--- src/rtl/pipelined_addsub_if.sv ---
// Handshake bundle for the pipelined adder/subtractor: an issue side
// (in_*) and a retire side (out_*).
`timescale 1ns/1ps

interface pipelined_addsub_if #(
  parameter int WIDTH = 32
);
  logic             in_valid;
  logic             in_ready;
  logic [WIDTH-1:0] in_a;
  logic [WIDTH-1:0] in_b;
  logic             in_sub;
  logic             in_cin;
  logic             out_valid;
  logic             out_ready;
  logic [WIDTH-1:0] out_sum;
  logic             out_cout;
  logic             out_ovf;
  logic             out_zero;
  logic             out_neg;

  // Producer of operations and consumer of results.
  modport master (
    output in_valid, in_a, in_b, in_sub, in_cin, out_ready,
    input  in_ready, out_valid, out_sum, out_cout, out_ovf, out_zero, out_neg
  );

  // The arithmetic block itself.
  modport slave (
    input  in_valid, in_a, in_b, in_sub, in_cin, out_ready,
    output in_ready, out_valid, out_sum, out_cout, out_ovf, out_zero, out_neg
  );
endinterface

--- src/rtl/pipelined_addsub.sv ---
// Pipelined two's-complement adder/subtractor: WIDTH bits split into STAGES
// ripple segments, one segment per clock, carries registered between segments.
`timescale 1ns/1ps

module pipelined_addsub #(
  parameter int WIDTH  = 32,
  parameter int STAGES = 4
) (
  input logic                clk,
  input logic                rst,
  pipelined_addsub_if.slave  bus
);

  localparam int SEG = WIDTH / STAGES;

  logic             stall;
  logic             advance;
  logic [WIDTH-1:0] b_prep;
  logic             c0;

  // The whole pipe freezes (bubbles included) while the head result waits.
  assign stall        = bus.out_valid & ~bus.out_ready;
  assign advance      = ~stall;
  assign bus.in_ready = ~stall;

  // Subtract is A + ~B + 1; a borrow-in removes that +1.
  assign b_prep = bus.in_sub ? ~bus.in_b : bus.in_b;
  assign c0     = bus.in_sub ? ~bus.in_cin : bus.in_cin;

  for (genvar k = 0; k < STAGES; k++) begin : g_stage
    // IW: operand bits not yet summed when entering stage k.
    // OW: result bits finished once stage k has run.
    localparam int IW = WIDTH - k * SEG;
    localparam int OW = (k + 1) * SEG;

    logic [IW-1:0] a_in;
    logic [IW-1:0] b_in;
    logic          c_in;
    logic          v_in;
    logic [SEG:0]  seg_sum;
    logic [OW-1:0] s_next;
    logic [OW-1:0] s_q;
    logic          c_q;
    logic          v_q;

    if (k == 0) begin : g_head
      assign a_in   = bus.in_a;
      assign b_in   = b_prep;
      assign c_in   = c0;
      assign v_in   = bus.in_valid;
      assign s_next = seg_sum[SEG-1:0];
    end else begin : g_body
      assign a_in   = g_stage[k-1].g_carry.a_q;
      assign b_in   = g_stage[k-1].g_carry.b_q;
      assign c_in   = g_stage[k-1].c_q;
      assign v_in   = g_stage[k-1].v_q;
      assign s_next = {seg_sum[SEG-1:0], g_stage[k-1].s_q};
    end

    assign seg_sum = {1'b0, a_in[SEG-1:0]} + {1'b0, b_in[SEG-1:0]}
                   + {{SEG{1'b0}}, c_in};

    // NOTE: sequential state uses non-blocking assignments so every stage
    // samples its predecessor's pre-edge value, giving a true shift.
    always_ff @(posedge clk) begin
      if (rst) begin
        v_q <= 1'b0;
        c_q <= 1'b0;
        s_q <= '0;
      end else if (advance) begin
        v_q <= v_in;
        c_q <= seg_sum[SEG];
        s_q <= s_next;
      end
    end

    if (k < STAGES - 1) begin : g_carry
      // Unsummed upper slices ride along to the next stage.
      logic [IW-SEG-1:0] a_q;
      logic [IW-SEG-1:0] b_q;

      // NOTE: these are pure data; the stage valid bit qualifies them, so
      // they carry no reset and may load freely, even on bubbles.
      always_ff @(posedge clk) begin
        if (advance) begin
          a_q <= a_in[IW-1:SEG];
          b_q <= b_in[IW-1:SEG];
        end
      end
    end else begin : g_tail
      // The last segment holds both operand MSBs, so overflow is settled here.
      logic ovf_q;

      always_ff @(posedge clk) begin
        if (rst) begin
          ovf_q <= 1'b0;
        end else if (advance) begin
          ovf_q <= (a_in[SEG-1] == b_in[SEG-1]) & (seg_sum[SEG-1] != a_in[SEG-1]);
        end
      end
    end
  end

  assign bus.out_valid = g_stage[STAGES-1].v_q;
  assign bus.out_sum   = g_stage[STAGES-1].s_q;
  assign bus.out_cout  = g_stage[STAGES-1].c_q;
  assign bus.out_ovf   = g_stage[STAGES-1].g_tail.ovf_q;
  assign bus.out_neg   = g_stage[STAGES-1].s_q[WIDTH-1];
  // Qualified by valid so the cleared post-reset sum does not report zero.
  assign bus.out_zero  = g_stage[STAGES-1].v_q & ~|g_stage[STAGES-1].s_q;

endmodule
--- src/flat_wrapper.sv ---
// flat-port wrapper written by rule: the top's interface ports become plain ports
module pipelined_addsub_flat 
#(
  parameter int WIDTH  = 32,
  parameter int STAGES = 4
)
  (clk, rst, bus_in_valid, bus_in_a, bus_in_b, bus_in_sub, bus_in_cin, bus_out_ready, bus_in_ready, bus_out_valid, bus_out_sum, bus_out_cout, bus_out_ovf, bus_out_zero, bus_out_neg);
  pipelined_addsub_if #(.WIDTH(WIDTH)) bus_i ();
  input logic clk;
  input logic rst;
  input wire logic [$bits(bus_i.in_valid)-1:0] bus_in_valid;
  input wire logic [$bits(bus_i.in_a)-1:0] bus_in_a;
  input wire logic [$bits(bus_i.in_b)-1:0] bus_in_b;
  input wire logic [$bits(bus_i.in_sub)-1:0] bus_in_sub;
  input wire logic [$bits(bus_i.in_cin)-1:0] bus_in_cin;
  input wire logic [$bits(bus_i.out_ready)-1:0] bus_out_ready;
  output wire logic [$bits(bus_i.in_ready)-1:0] bus_in_ready;
  output wire logic [$bits(bus_i.out_valid)-1:0] bus_out_valid;
  output wire logic [$bits(bus_i.out_sum)-1:0] bus_out_sum;
  output wire logic [$bits(bus_i.out_cout)-1:0] bus_out_cout;
  output wire logic [$bits(bus_i.out_ovf)-1:0] bus_out_ovf;
  output wire logic [$bits(bus_i.out_zero)-1:0] bus_out_zero;
  output wire logic [$bits(bus_i.out_neg)-1:0] bus_out_neg;
  assign bus_i.in_valid = bus_in_valid;
  assign bus_i.in_a = bus_in_a;
  assign bus_i.in_b = bus_in_b;
  assign bus_i.in_sub = bus_in_sub;
  assign bus_i.in_cin = bus_in_cin;
  assign bus_i.out_ready = bus_out_ready;
  assign bus_in_ready = bus_i.in_ready;
  assign bus_out_valid = bus_i.out_valid;
  assign bus_out_sum = bus_i.out_sum;
  assign bus_out_cout = bus_i.out_cout;
  assign bus_out_ovf = bus_i.out_ovf;
  assign bus_out_zero = bus_i.out_zero;
  assign bus_out_neg = bus_i.out_neg;
  pipelined_addsub #(.WIDTH(WIDTH), .STAGES(STAGES)) u_core (.clk(clk), .rst(rst), .bus(bus_i));
endmodule
--- config.mk ---
export PLATFORM = ihp-sg13g2
export DESIGN_NAME = pipelined_addsub_flat
export DESIGN_NICKNAME = d
export VERILOG_FILES = /design/src/rtl/pipelined_addsub_if.sv /design/src/rtl/pipelined_addsub.sv /design/src/flat_wrapper.sv
export SDC_FILE = /design/constraint.sdc
export NUM_CORES = 1
export LEC_CHECK = 0
export BUFFER_PORTS_ARGS = -buffer_cell sg13g2_buf_2
export CORE_MARGIN = 22
export CORE_UTILIZATION = 25
export CTS_CLUSTER_SIZE = 4
export DETAILED_ROUTE_END_ITERATION = 10
export PLACE_DENSITY_LB_ADDON = 0.05
export SYNTH_ARGS = -nofsm -noshare
export SYNTH_HDL_FRONTEND = slang
export SYNTH_SLANG_ARGS = --single-unit
--- constraint.sdc ---
create_clock -name clk -period 2.32 [get_ports clk]
set_input_delay 0.116 -clock clk [delete_from_list [all_inputs] [get_ports clk]]
set_output_delay 0.116 -clock clk [all_outputs]
set_load 0.1 [all_outputs]
==> results of run 1 <==
[sequential cells by signal, indices dropped and copies added, names as in the netlist]
name and count:
u_core.g_stage.s_q 48, u_core.g_stage.c_q 3, u_core.bus.out_ovf 1, u_core.bus.out_valid 1, u_core.g_stage.v_q 3, u_core.bus.out_cout 1, u_core.g_stage.g_carry.a_q 48, u_core.g_stage.g_carry.b_q 48
u_core.bus.out_sum 32
[power by group through the flow]
| stage | clock (W) | combinational, W | sequential (W) |
|---|---|---|---|
| global route | 0.00333 | 0.00120 | 0.00487 |
| global placement | 0 | 0.00104 | 0.00488 |
| floorplan | 0 | 0.000606 | 0.00501 |
| CTS | 0.00320 | 0.00110 | 0.00484 |
| detailed placement | 0 | 0.00104 | 0.00488 |
| finish | 0.00311 | 0.00108 | 0.00483 |
[synthesized netlist by cell type, types with 2 or more instances]
| cell | n |
|---|---|
| nor3_2 | 3 |
| buf_8 | 7 |
| nor2b_1 | 9 |
| nand3b_1 | 3 |
| nand3_1 | 16 |
| or2_1 | 4 |
| dfrbpq_1 | 185 |
| mux2_1 | 63 |
| xor2_1 | 17 |
| inv_1 | 28 |
| o21ai_1 | 70 |
| nor3_1 | 29 |
| and3_1 | 4 |
| nor4_1 | 8 |
| nand2_2 | 2 |
| xnor2_1 | 63 |
| nand4_1 | 8 |
| nand2b_1 | 7 |
| a21oi_2 | 4 |
| a21o_1 | 7 |
| buf_2 | 6 |
| buf_1 | 49 |
| and2_1 | 10 |
| nor2_1 | 54 |
| or3_1 | 3 |
| nand2_1 | 181 |
| a221oi_1 | 12 |
| nor4_2 | 3 |
| or4_1 | 4 |
| and4_1 | 6 |
| a21oi_1 | 87 |
[worst max path at each step]
| stage | cells after the start | end | slack [ns] |
|---|---|---|---|
| after floorplan | 4 | bus_out_zero | 0.05 |
| after global placement | 8 | u_core.g_stage[0].g_carry.b_q[8]$_DFFE_PN_ | 0.72 |
| after detailed placement | 8 | u_core.g_stage[0].g_carry.b_q[11]$_DFFE_PN_ | 0.65 |
| after CTS | 6 | bus_in_ready | 0.27 |
| after global routing | 6 | bus_in_ready | 0.12 |
| final | 6 | bus_in_ready | 0.36 |
[worst reg2reg max path: stages (launching register included)]
cell and delay [ns]:
dfrbpq_1 0.29, inv_1 0.08, nor2_1 0.21, buf_1 0.18, buf_1 0.19, buf_1 0.21
buf_1 0.21, nand2_1 0.09, o21ai_1 0.04
[cell families (layout without fill, tap and decap cells)]
family	count (synthesis)	after routing	synth area share, %
XOR/XNOR	80	80	6.86
AO/OA/AOI/OAI	182	182	10.5
other	1	185	0.0429
AND/OR/NAND/NOR	356	356	17.7
multiplexers	64	64	6.87
buffers and inverters	92	319	4.47
flip-flops	185	185	53.6
[stage by stage]
stage / cells / power [W] / setup WS (ns) / hold WS (ns)
4_1_cts: 1371 / 0.00914 / 0.269 / 0.0105
5_1_grt: 1371 / 0.00940 / 0.117 / 0.0380
3_5_place_dp: 1265 / 0.00592 / 0.648 / 0.278
3_3_place_gp: 1265 / 0.00592 / 0.716 / 0.276
6_report: 1371 / 0.00902 / 0.361 / 0.0403
2_1_floorplan: 1144 / 0.00561 / 0.0519 / 0.212
[metal layers]
layer | up-vias | routed length [um]
Metal3 | 29 | 15700
Metal2 | 3066 | 20100
Metal4 | 0 | 79
Metal1 | 4035 | -
Metal5 | - | 0
[repair_timing]
action	4_1_cts	5_1_grt
endpoints found under the hold margin	53	0
setup endpoints to repair	0	0
hold buffers	50	0
[layout make-up]
cell class / count / share of cell area (%)
sequential: 185 / 42.0
clock buffer: 49 / 6.98
tie: 185 / 6.23
multi-input combinational: 682 / 32.9
timing repair buffer: 235 / 11.0
inverter: 28 / 0.707
clock inverter: 7 / 0.177
==> metrics, run 1 <==
CP required=2.20 ns; Core Rows=68; Hold Violations, Final=0; syn avg cell area=17.6 um^2; Num CTS Buffers=49; drt wl/cell=26.2 um; CP Max Fanout=8; Ports=108; worst-skew pair later-pin latency=0.38 ns; Fmax=510 MHz; core area=66700 um^2; main area contributors after synthesis=dfrbpq_1 54%, nand2_1 7.8%, mux2_1 6.8%; die area=92500 um^2; Design Area, Final=21600 um^2; Worst path top cell family by delay=buffers and inverters; internal power=0.00714 W; number of fill cells=4435; clk root buf=buf_8; CP peak stage delay=0.29 ns; Psw=0.00188 W; relative slew slack=83.1%; Metal3 Use GR=8.47%; DRC=0; Total Routing Usage GR=5.23%; Seq. cell area=9060 um^2; Synth-to-Final Area Change=27.5%; Comb pwr share=12.0%; status=finished with violations; Switching Share=20.8%; Fin Clk Skew=0.00577 ns; die span in y=304 um; R2R Path Start=u_core.bus.out_valid$_SDFFE_PP0N_; Post-Syn Area=16900 um^2; antenna violations before repair=0; DRT iter0 DRCs=237; grt Metal4 use=0%; hold crit path type=in2reg; post-synthesis cell count=960; Yosys warning count=1; critical path, cell by cell=inv_1 -> nor2_1 -> inv_1 -> buf_1 -> buf_1 -> buf_2; worst reg2reg path endpoint=u_core.g_stage[0].g_carry.b_q[11]$_DFFE_PN_; cell area power density=418 nW/um^2; Setup TNS Final=0 ns; worst hold path depth=4; Synth cell types=39; Register-to-Register Setup Slack=0.68 ns; grt peak-use layer=Metal2; sequential fraction of design power=53.6%; antenna viol nets, final=0; CTS tree=done; Metal2 Use GR=12.9%; fraction of layout instances using a drive strength above 1=12.8%; NumNets Final=1436; Die Wd=304 um; Clock Path Buffers=3; cell accounting for the most synthesized area=dfrbpq_1; RSZ-0062 raised after global routing=no; vias in the first global route=7810; PostCTS Resize Cnt=0; sequential-to-total area share from yosys stat=53.6%; max cap viols=0; hold path start=bus_in_b[0]; Port Buffers=107; total grt overflow=0; post-DP HPWL=28.0 mm; Slew @ Worst Pin=0.424 ns; Clock power frac=34.5%; Crit. Startpoint=u_core.bus.out_valid$_SDFFE_PP0N_; Max H-tree Level=5; Tap Count=0; area of the multi-input gates=7090 um^2; failing checks=fanout limit; DP Area=19200 um^2; Worst R2R Path Depth=8; routed vias=7130; max-fanout violation count=1; Slew Limit Fails=0; critical path's slowest cell=dfrbpq_1; vias per std cell=5.20; Initial Utilization=25.3%; most frequent cells in the layout=185 x dfrbpq_1, 185 x tiehi, 181 x nand2_1, 109 x buf_2, 87 x a21oi_1; Final Critical Period=1.96 ns; Antenna diodes=0; Worst-path clk slew=0.03 ns; Finish-stage setup viols=0; final core occ=32.3%; Primary FF master, synth=dfrbpq_1; drt first pass iters=4; Worst VDD drop=19.9 mV; Leak=2930 nW; CP endpoint kind=output port; Setup CP Type=reg2out; CP arrival=1.84 ns; Yosys reg bits=185; setup bufs post-CTS=0; final WL=35.9 mm; first-pass GRT wire length=54.7 mm; CP Buf/Inv Count=5; largest net degree at the start of global routing=17; post-route clock period utilization=84.4%; routability cong.=0.493; crit start category=flip-flop; hold path endpoint=u_core.g_stage[0].s_q[0]$_SDFFE_PP0N_; Clock Sinks=185; Yosys top cell area share=53.6%
Power figures use the tool's default switching activity.
==> inputs of run 2 (changes only) <==
--- a/config.mk
+++ b/config.mk
@@ -5,6 +5,7 @@
 export SDC_FILE = /design/constraint.sdc
 export NUM_CORES = 1
 export LEC_CHECK = 0
+export ABC_AREA = 1
 export BUFFER_PORTS_ARGS = -buffer_cell sg13g2_buf_2
 export CORE_MARGIN = 22
 export CORE_UTILIZATION = 25
==> constraint.sdc (replaced) <==
create_clock -name clk -period 1.75 [get_ports clk]
set_input_delay 0.0875 -clock clk [delete_from_list [all_inputs] [get_ports clk]]
set_output_delay 0.0875 -clock clk [all_outputs]
set_load 0.1 [all_outputs]
==> run 2 against run 1 <==
The flow still finishes with violations (fanout limit); worst setup slack lost 0.15 ns; wire length down 16%; largest cell class unchanged; critical path type unchanged; synthesized area down 8.5%; combinational power increased by 39%.
==> metrics, run 2 <==
status=finished with violations; failing checks=fanout limit; number of fill cells=4046; xor/xnor share of the synthesized area=8.63%; Die Wd=293 um; Worst R2R Path Depth=19; Yosys warning count=1; Core Rows=65; drt wl/cell=23.3 um; drt first pass iters=4; Leak=2640 nW; Metal4 WL=40 um; Fmax=648 MHz; main area contributors after synthesis=dfrbpq_1 59%, a21oi_1 8.3%, o21ai_1 6.4%; cell area power density=593 nW/um^2; Port Buffers=107; DRT iter0 DRCs=154; Yosys reg bits=185; Worst VDD drop=7.32 mV; antenna viol nets, final=0; end of the critical path=bus_out_zero; worst reg2reg path endpoint=u_core.g_stage[2].c_q$_SDFFE_PP0N_; Hold WS=0.0474 ns; Primary FF master, synth=dfrbpq_1; post-synthesis mux area share=3.63%; syn avg cell area=18.1 um^2; internal power=0.00958 W; post-DP HPWL=23.2 mm; area of the multi-input gates=5610 um^2; core area=61100 um^2; post-synthesis cell count=857; CTS tree=done; simple-gate share of the synthesized area=9.06%; Slew @ Worst Pin=0.341 ns; Switching Share=20.9%; main combinational cell family by area after synthesis=compound AO/OA/AOI/OAI gates; Comb pwr share=12.3%; Num CTS Buffers=49; die area=85700 um^2; Largest regs=u_core.g_stage.g_carry.a_q x48, u_core.g_stage.g_carry.b_q x48, u_core.g_stage.s_q x48; wire length on Metal3=14.5 mm; Register-to-Register Setup Slack=0.26 ns; Setup TNS Final=0 ns; largest net degree at the start of global routing=17; Clock power frac=33.9%; Post-Syn Area=15500 um^2; Seq. cell area=9060 um^2; Antenna diodes=0; routed vias=6270; most frequent cells in the layout=185 x tiehi, 184 x dfrbpq_1, 141 x a21oi_1, 115 x buf_2, 109 x o21ai_1; vias per std cell=4.88; worst slack at placement=0.225 ns; post-synthesis compound-gate area fraction=14.7%; die span in y=293 um; Total Routing Usage GR=4.79%; most common cell in the synthesized netlist=dfrbpq_1; Max H-tree Level=5; clk root buf=buf_8; Synth-to-Final Area Change=31.9%; DRC=0; Fin Clk Skew=0.00455 ns; max-fanout violation count=1; CP endpoint kind=output port; Clock Path Buffers=3; Initial Utilization=25.3%; Setup CP Type=reg2out; most common library cell in the layout ignoring fill and taps=tiehi; CP Max Fanout=3; max cap viols=0; antenna violations before repair=0; first-pass GRT wire length=46.1 mm; sequential fraction of design power=53.7%; Psw=0.00254 W; RSZ-0062 raised after global routing=yes; crit start category=flip-flop; vias in the first global route=7037; hold crit path type=in2reg; Slew Limit Fails=0; NumNets Final=1351; synth cell count leaders=185 x dfrbpq_1, 141 x a21oi_1, 109 x o21ai_1; R2R Path Start=u_core.g_stage[1].g_carry.a_q[0]$_DFFE_PN_; Ports=108; Clock Sinks=185; Hold Violations, Final=0; fraction of layout instances using a drive strength above 1=15.8%; Finish-stage setup viols=0; post-route clock period utilization=88.2%; cell accounting for the most synthesized area=dfrbpq_1; CP required=1.66 ns; total grt overflow=0; worst-skew pair later-pin latency=0.38 ns; Yosys top cell area share=58.6%; relative slew slack=86.4%; final setup margin=0.207 ns; Worst-path clk slew=0.03 ns; hold path start=bus_in_a[3]; Crit. Startpoint=u_core.bus.out_sum[8]$_SDFFE_PP0N_; Metal2 Wirelength=15.4 mm; Tap Count=0; final WL=30.0 mm; Synth cell types=22; Final Critical Period=1.54 ns; CP arrival=1.46 ns; routability cong.=0.496; sequential-to-total area share from yosys stat=58.6%
==> run 2: final cells by class <==
cell class / count / area share, %
Clock buffer: 49 / 7.37
Timing Repair Buffer: 241 / 12.0
Tie cell: 185 / 6.58
Inverter: 74 / 1.97
Clock inverter: 7 / 0.187
Multi-Input combinational cell: 545 / 27.5
Sequential cell: 185 / 44.4
==> run 2: how the worst min path moves through the flow <==
stage	end	slack, ns	cells past startpoint
4_1_cts	u_core.g_stage[0].s_q[3]$_SDFFE_PP0N_	0.02	4
3_3_place_gp	u_core.g_stage[0].g_carry.a_q[17]$_DFFE_PN_	0.27	3
6_report	u_core.g_stage[0].s_q[4]$_SDFFE_PP0N_	0.05	5
3_5_place_dp	u_core.g_stage[0].g_carry.a_q[14]$_DFFE_PN_	0.27	3
2_1_floorplan	u_core.g_stage[0].c_q$_SDFFE_PP0N_	0.20	2
5_1_grt	u_core.g_stage[0].s_q[2]$_SDFFE_PP0N_	0.03	4
==> run 2: kinds of logic (layout without fill, tap and decap cells) <==
| kind of cell | after synthesis | count (layout) |
|---|---|---|
| AOI/OAI and AO/OA | 251 | 251 |
| xor gates and xnor gates | 92 | 92 |
| buffers and inverters | 126 | 371 |
| DFF | 185 | 185 |
| muxes | 31 | 31 |
| other | 1 | 185 |
| and+or+nand+nor | 171 | 171 |
==> run 2: metrics by stage <==
| stage | cell area, um^2 | utilization, % | instances | total power (W) |
|---|---|---|---|---|
| floorplan | 16800 | - | 1041 | 0.00760 |
| global placement | 18000 | 29.5 | 1178 | 0.00802 |
| detailed placement | 18000 | 29.5 | 1178 | 0.00802 |
| CTS | 20400 | 33.4 | 1285 | 0.0123 |
| global route | 20400 | 33.4 | 1286 | 0.0127 |
| finish | 20400 | 33.4 | 1286 | 0.0121 |
==> run 2: timing repair <==
| item | in CTS | in global routing |
|---|---|---|
| setup buffers | 0 | 1 |
| resized for setup | 1 | 4 |
| hold buffers | 51 | 0 |
| endpoints found under the setup margin | 1 | 1 |
| pin swaps | 0 | 3 |
| hold endpoints to repair | 54 | 0 |
==> run 2: power groups by stage <==
stage               combinational (W)  sequential (W)  clock, W
floorplan                    0.000758         0.00684         0
global placement              0.00145         0.00657         0
detailed placement            0.00145         0.00657         0
CTS                           0.00153         0.00652   0.00424
global route                  0.00167         0.00656   0.00443
finish                        0.00150         0.00651   0.00411
==> run 2: metal layers <==
| metal | GRT usage, % | share of wire (%) | up-vias |
|---|---|---|---|
| Metal5 | 0 | 0 | - |
| Metal4 | 0 | 0.13 | 0 |
| Metal3 | 8.52 | 48 | 8 |
| Metal2 | 10.9 | 51 | 2620 |
| Metal1 | - | - | 3642 |
==> run 2: worst max-delay path, cell delays in order, from the launching register on <==
cell and delay, ns:
dfrbpq_1 0.20, nor4_1 0.33, nand4_1 0.22, nor3_2 0.17, buf_8 0.15
==> inputs of run 3 (changes only) <==
--- a/config.mk
+++ b/config.mk
@@ -5,8 +5,8 @@
 export SDC_FILE = /design/constraint.sdc
 export NUM_CORES = 1
 export LEC_CHECK = 0
-export ABC_AREA = 1
 export BUFFER_PORTS_ARGS = -buffer_cell sg13g2_buf_2
+export CORE_ASPECT_RATIO = 1.4
 export CORE_MARGIN = 22
 export CORE_UTILIZATION = 25
 export CTS_CLUSTER_SIZE = 4
==> run 3 against run 2 <==
Count of clock-buffer cells in the layout did not move; the run still ends with fanout limit unresolved; critical path depth increased by 1; cell count up 6.8%; utilization down 0.15 points; design area increased by 9.4%.
==> metrics, run 3 (synthesis gave the netlist of run 1 again) <==
status=finished with violations; failing checks=fanout limit; crit start category=flip-flop; post-DP HPWL=27.7 mm; drt first pass iters=4; die span in y=352 um; total grt overflow=0; cell area power density=605 nW/um^2; worst reg2reg path endpoint=u_core.g_stage[0].g_carry.b_q[6]$_DFFE_PN_; Largest regs=u_core.g_stage.g_carry.a_q x48, u_core.g_stage.g_carry.b_q x48, u_core.g_stage.s_q x48; dpl cells=1270; CP endpoint kind=output port; largest net degree at the start of global routing=17; max-fanout violation count=1; die area=92800 um^2; Antenna diodes=0; Clock Path Buffers=3; hold crit path type=in2reg; fraction of layout instances using a drive strength above 1=13.1%; clk root buf=buf_16; CP Buf/Inv Count=2; Initial Utilization=25.2%; antenna viol nets, final=0; end of the critical path=bus_out_zero; critical path's slowest cell=dfrbpq_1; Fmax=638 MHz; Worst R2R Path Depth=8; Total Routing Usage GR=5.18%; routability cong.=0.496; Max H-tree Level=5; Core Rows=81; CP peak stage delay=0.27 ns; antenna violations before repair=0; first-pass GRT wire length=54.1 mm; max cap viols=0; CP Max Fanout=5; final WL=35.1 mm; RSZ-0062 raised after global routing=no; post-route clock period utilization=89.5%; Tap Count=0; Crit. Startpoint=u_core.bus.out_valid$_SDFFE_PP0N_; Synth-to-Final Area Change=32.1%; R2R Path Start=u_core.bus.out_valid$_SDFFE_PP0N_; CP arrival=1.48 ns; critical path, cell by cell=inv_1 -> nor4_1 -> nand4_1 -> nor4_2 -> buf_4; core area=67200 um^2; Slew Limit Fails=0; routed vias=7094; CP required=1.66 ns; Finish-stage setup viols=0; Final Critical Period=1.57 ns; worst-skew pair later-pin latency=0.30 ns; DRC=0; DRT iter0 DRCs=214; Crit path depth=5; Fin Clk Skew=0.00569 ns; fin cells=1374; Port Buffers=107; Clock Sinks=185; Setup CP Type=reg2out; Leak=2920 nW; vias in the first global route=7798; Hold Violations, Final=0; Slew @ Worst Pin=0.333 ns; Num CTS Buffers=49; Worst path top cell family by delay=simple AND/OR/NAND/NOR gates; Setup TNS Final=0 ns; drt wl/cell=25.5 um; setup bufs post-CTS=0; Worst-path clk slew=0.02 ns; CTS tree=done; vias per std cell=5.16; NumNets Final=1439; relative slew slack=86.7%; Register-to-Register Setup Slack=0.26 ns; Worst VDD drop=9.47 mV; most frequent cells in the layout=185 x dfrbpq_1, 185 x tiehi, 181 x nand2_1, 111 x buf_2, 87 x a21oi_1; Ports=108; Die Wd=264 um
==> run 3: cell count changes in the layout (fill, tap and decap cells not counted), moves of 27 or more <==
cell and delta:
a21oi_1 -54, buf_8 -34, nor3_1 +27, nand2_1 +118
o21ai_1 -39, inv_1 -46, buf_16 +34, nand2_2 -29
mux2_1 +32
==> run 3: how the worst min path moves through the flow <==
stage	end	cells after the start	slack, ns	start
2_1_floorplan	u_core.g_stage[0].g_carry.a_q[2]$_DFFE_PN_	2	0.18	bus_in_a[10]
3_3_place_gp	u_core.g_stage[0].g_carry.a_q[2]$_DFFE_PN_	3	0.26	bus_in_a[10]
3_5_place_dp	u_core.g_stage[0].g_carry.a_q[2]$_DFFE_PN_	3	0.26	bus_in_a[10]
4_1_cts	u_core.g_stage[0].g_carry.b_q[7]$_DFFE_PN_	3	0.002	bus_in_b[15]
5_1_grt	u_core.g_stage[0].g_carry.b_q[7]$_DFFE_PN_	3	0.01	bus_in_b[15]
6_report	u_core.g_stage[0].g_carry.b_q[7]$_DFFE_PN_	3	0.03	bus_in_b[15]
==> run 3: layout make-up <==
type                            count  area [um^2]
Clock buffer                       49         2220
Clock inverter                      7         38.1
Fill cell                        4446        44800
Inverter                           28          152
Multi-Input combinational cell    682         7100
Sequential cell                   185         9060
Tie cell                          185         1340
Timing Repair Buffer              238         2430
==> run 3: what timing repair did <==
action                                  in CTS  in global routing
hold buffers                                48                  0
endpoints found under the setup margin       0                  1
hold endpoints to repair                    49                  0
gates resized for setup                      0                  1
==> run 3: stage by stage <==
stage	hold slack (ns)	worst slack, ns	total power [W]	utilization (%)	instance area (um^2)
finish	0.0264	0.184	0.0135	33.3	22300
global route	0.0103	0.00167	0.0140	33.3	22300
CTS	0.00190	0.0917	0.0137	33.3	22300
detailed placement	0.264	0.212	0.00787	28.7	19300
global placement	0.262	0.258	0.00787	28.7	19300
floorplan	0.183	0.0617	0.00744	-	18300
==> run 3: worst reg2reg max path, stage delays in order (launching register included) <==
cell	delay [ns]
dfrbpq_1	0.27
inv_1	0.09
nor2_1	0.09
buf_1	0.18
buf_1	0.21
buf_1	0.22
buf_1	0.19
nand2_1	0.08
o21ai_1	0.04
==> run 3: routing by layer <==
metal	GRT usage, %	up-vias	wire length, um
Metal5	0	-	0
Metal4	0	0	59
Metal3	8.66	18	16300
Metal2	12.4	3023	18700
Metal1	-	4053	-
==> run 3: power by group <==
part	internal, W	switching (W)
clock network	0.00407	0.00161
registers	0.00619	0.000217
logic	0.000561	0.000880
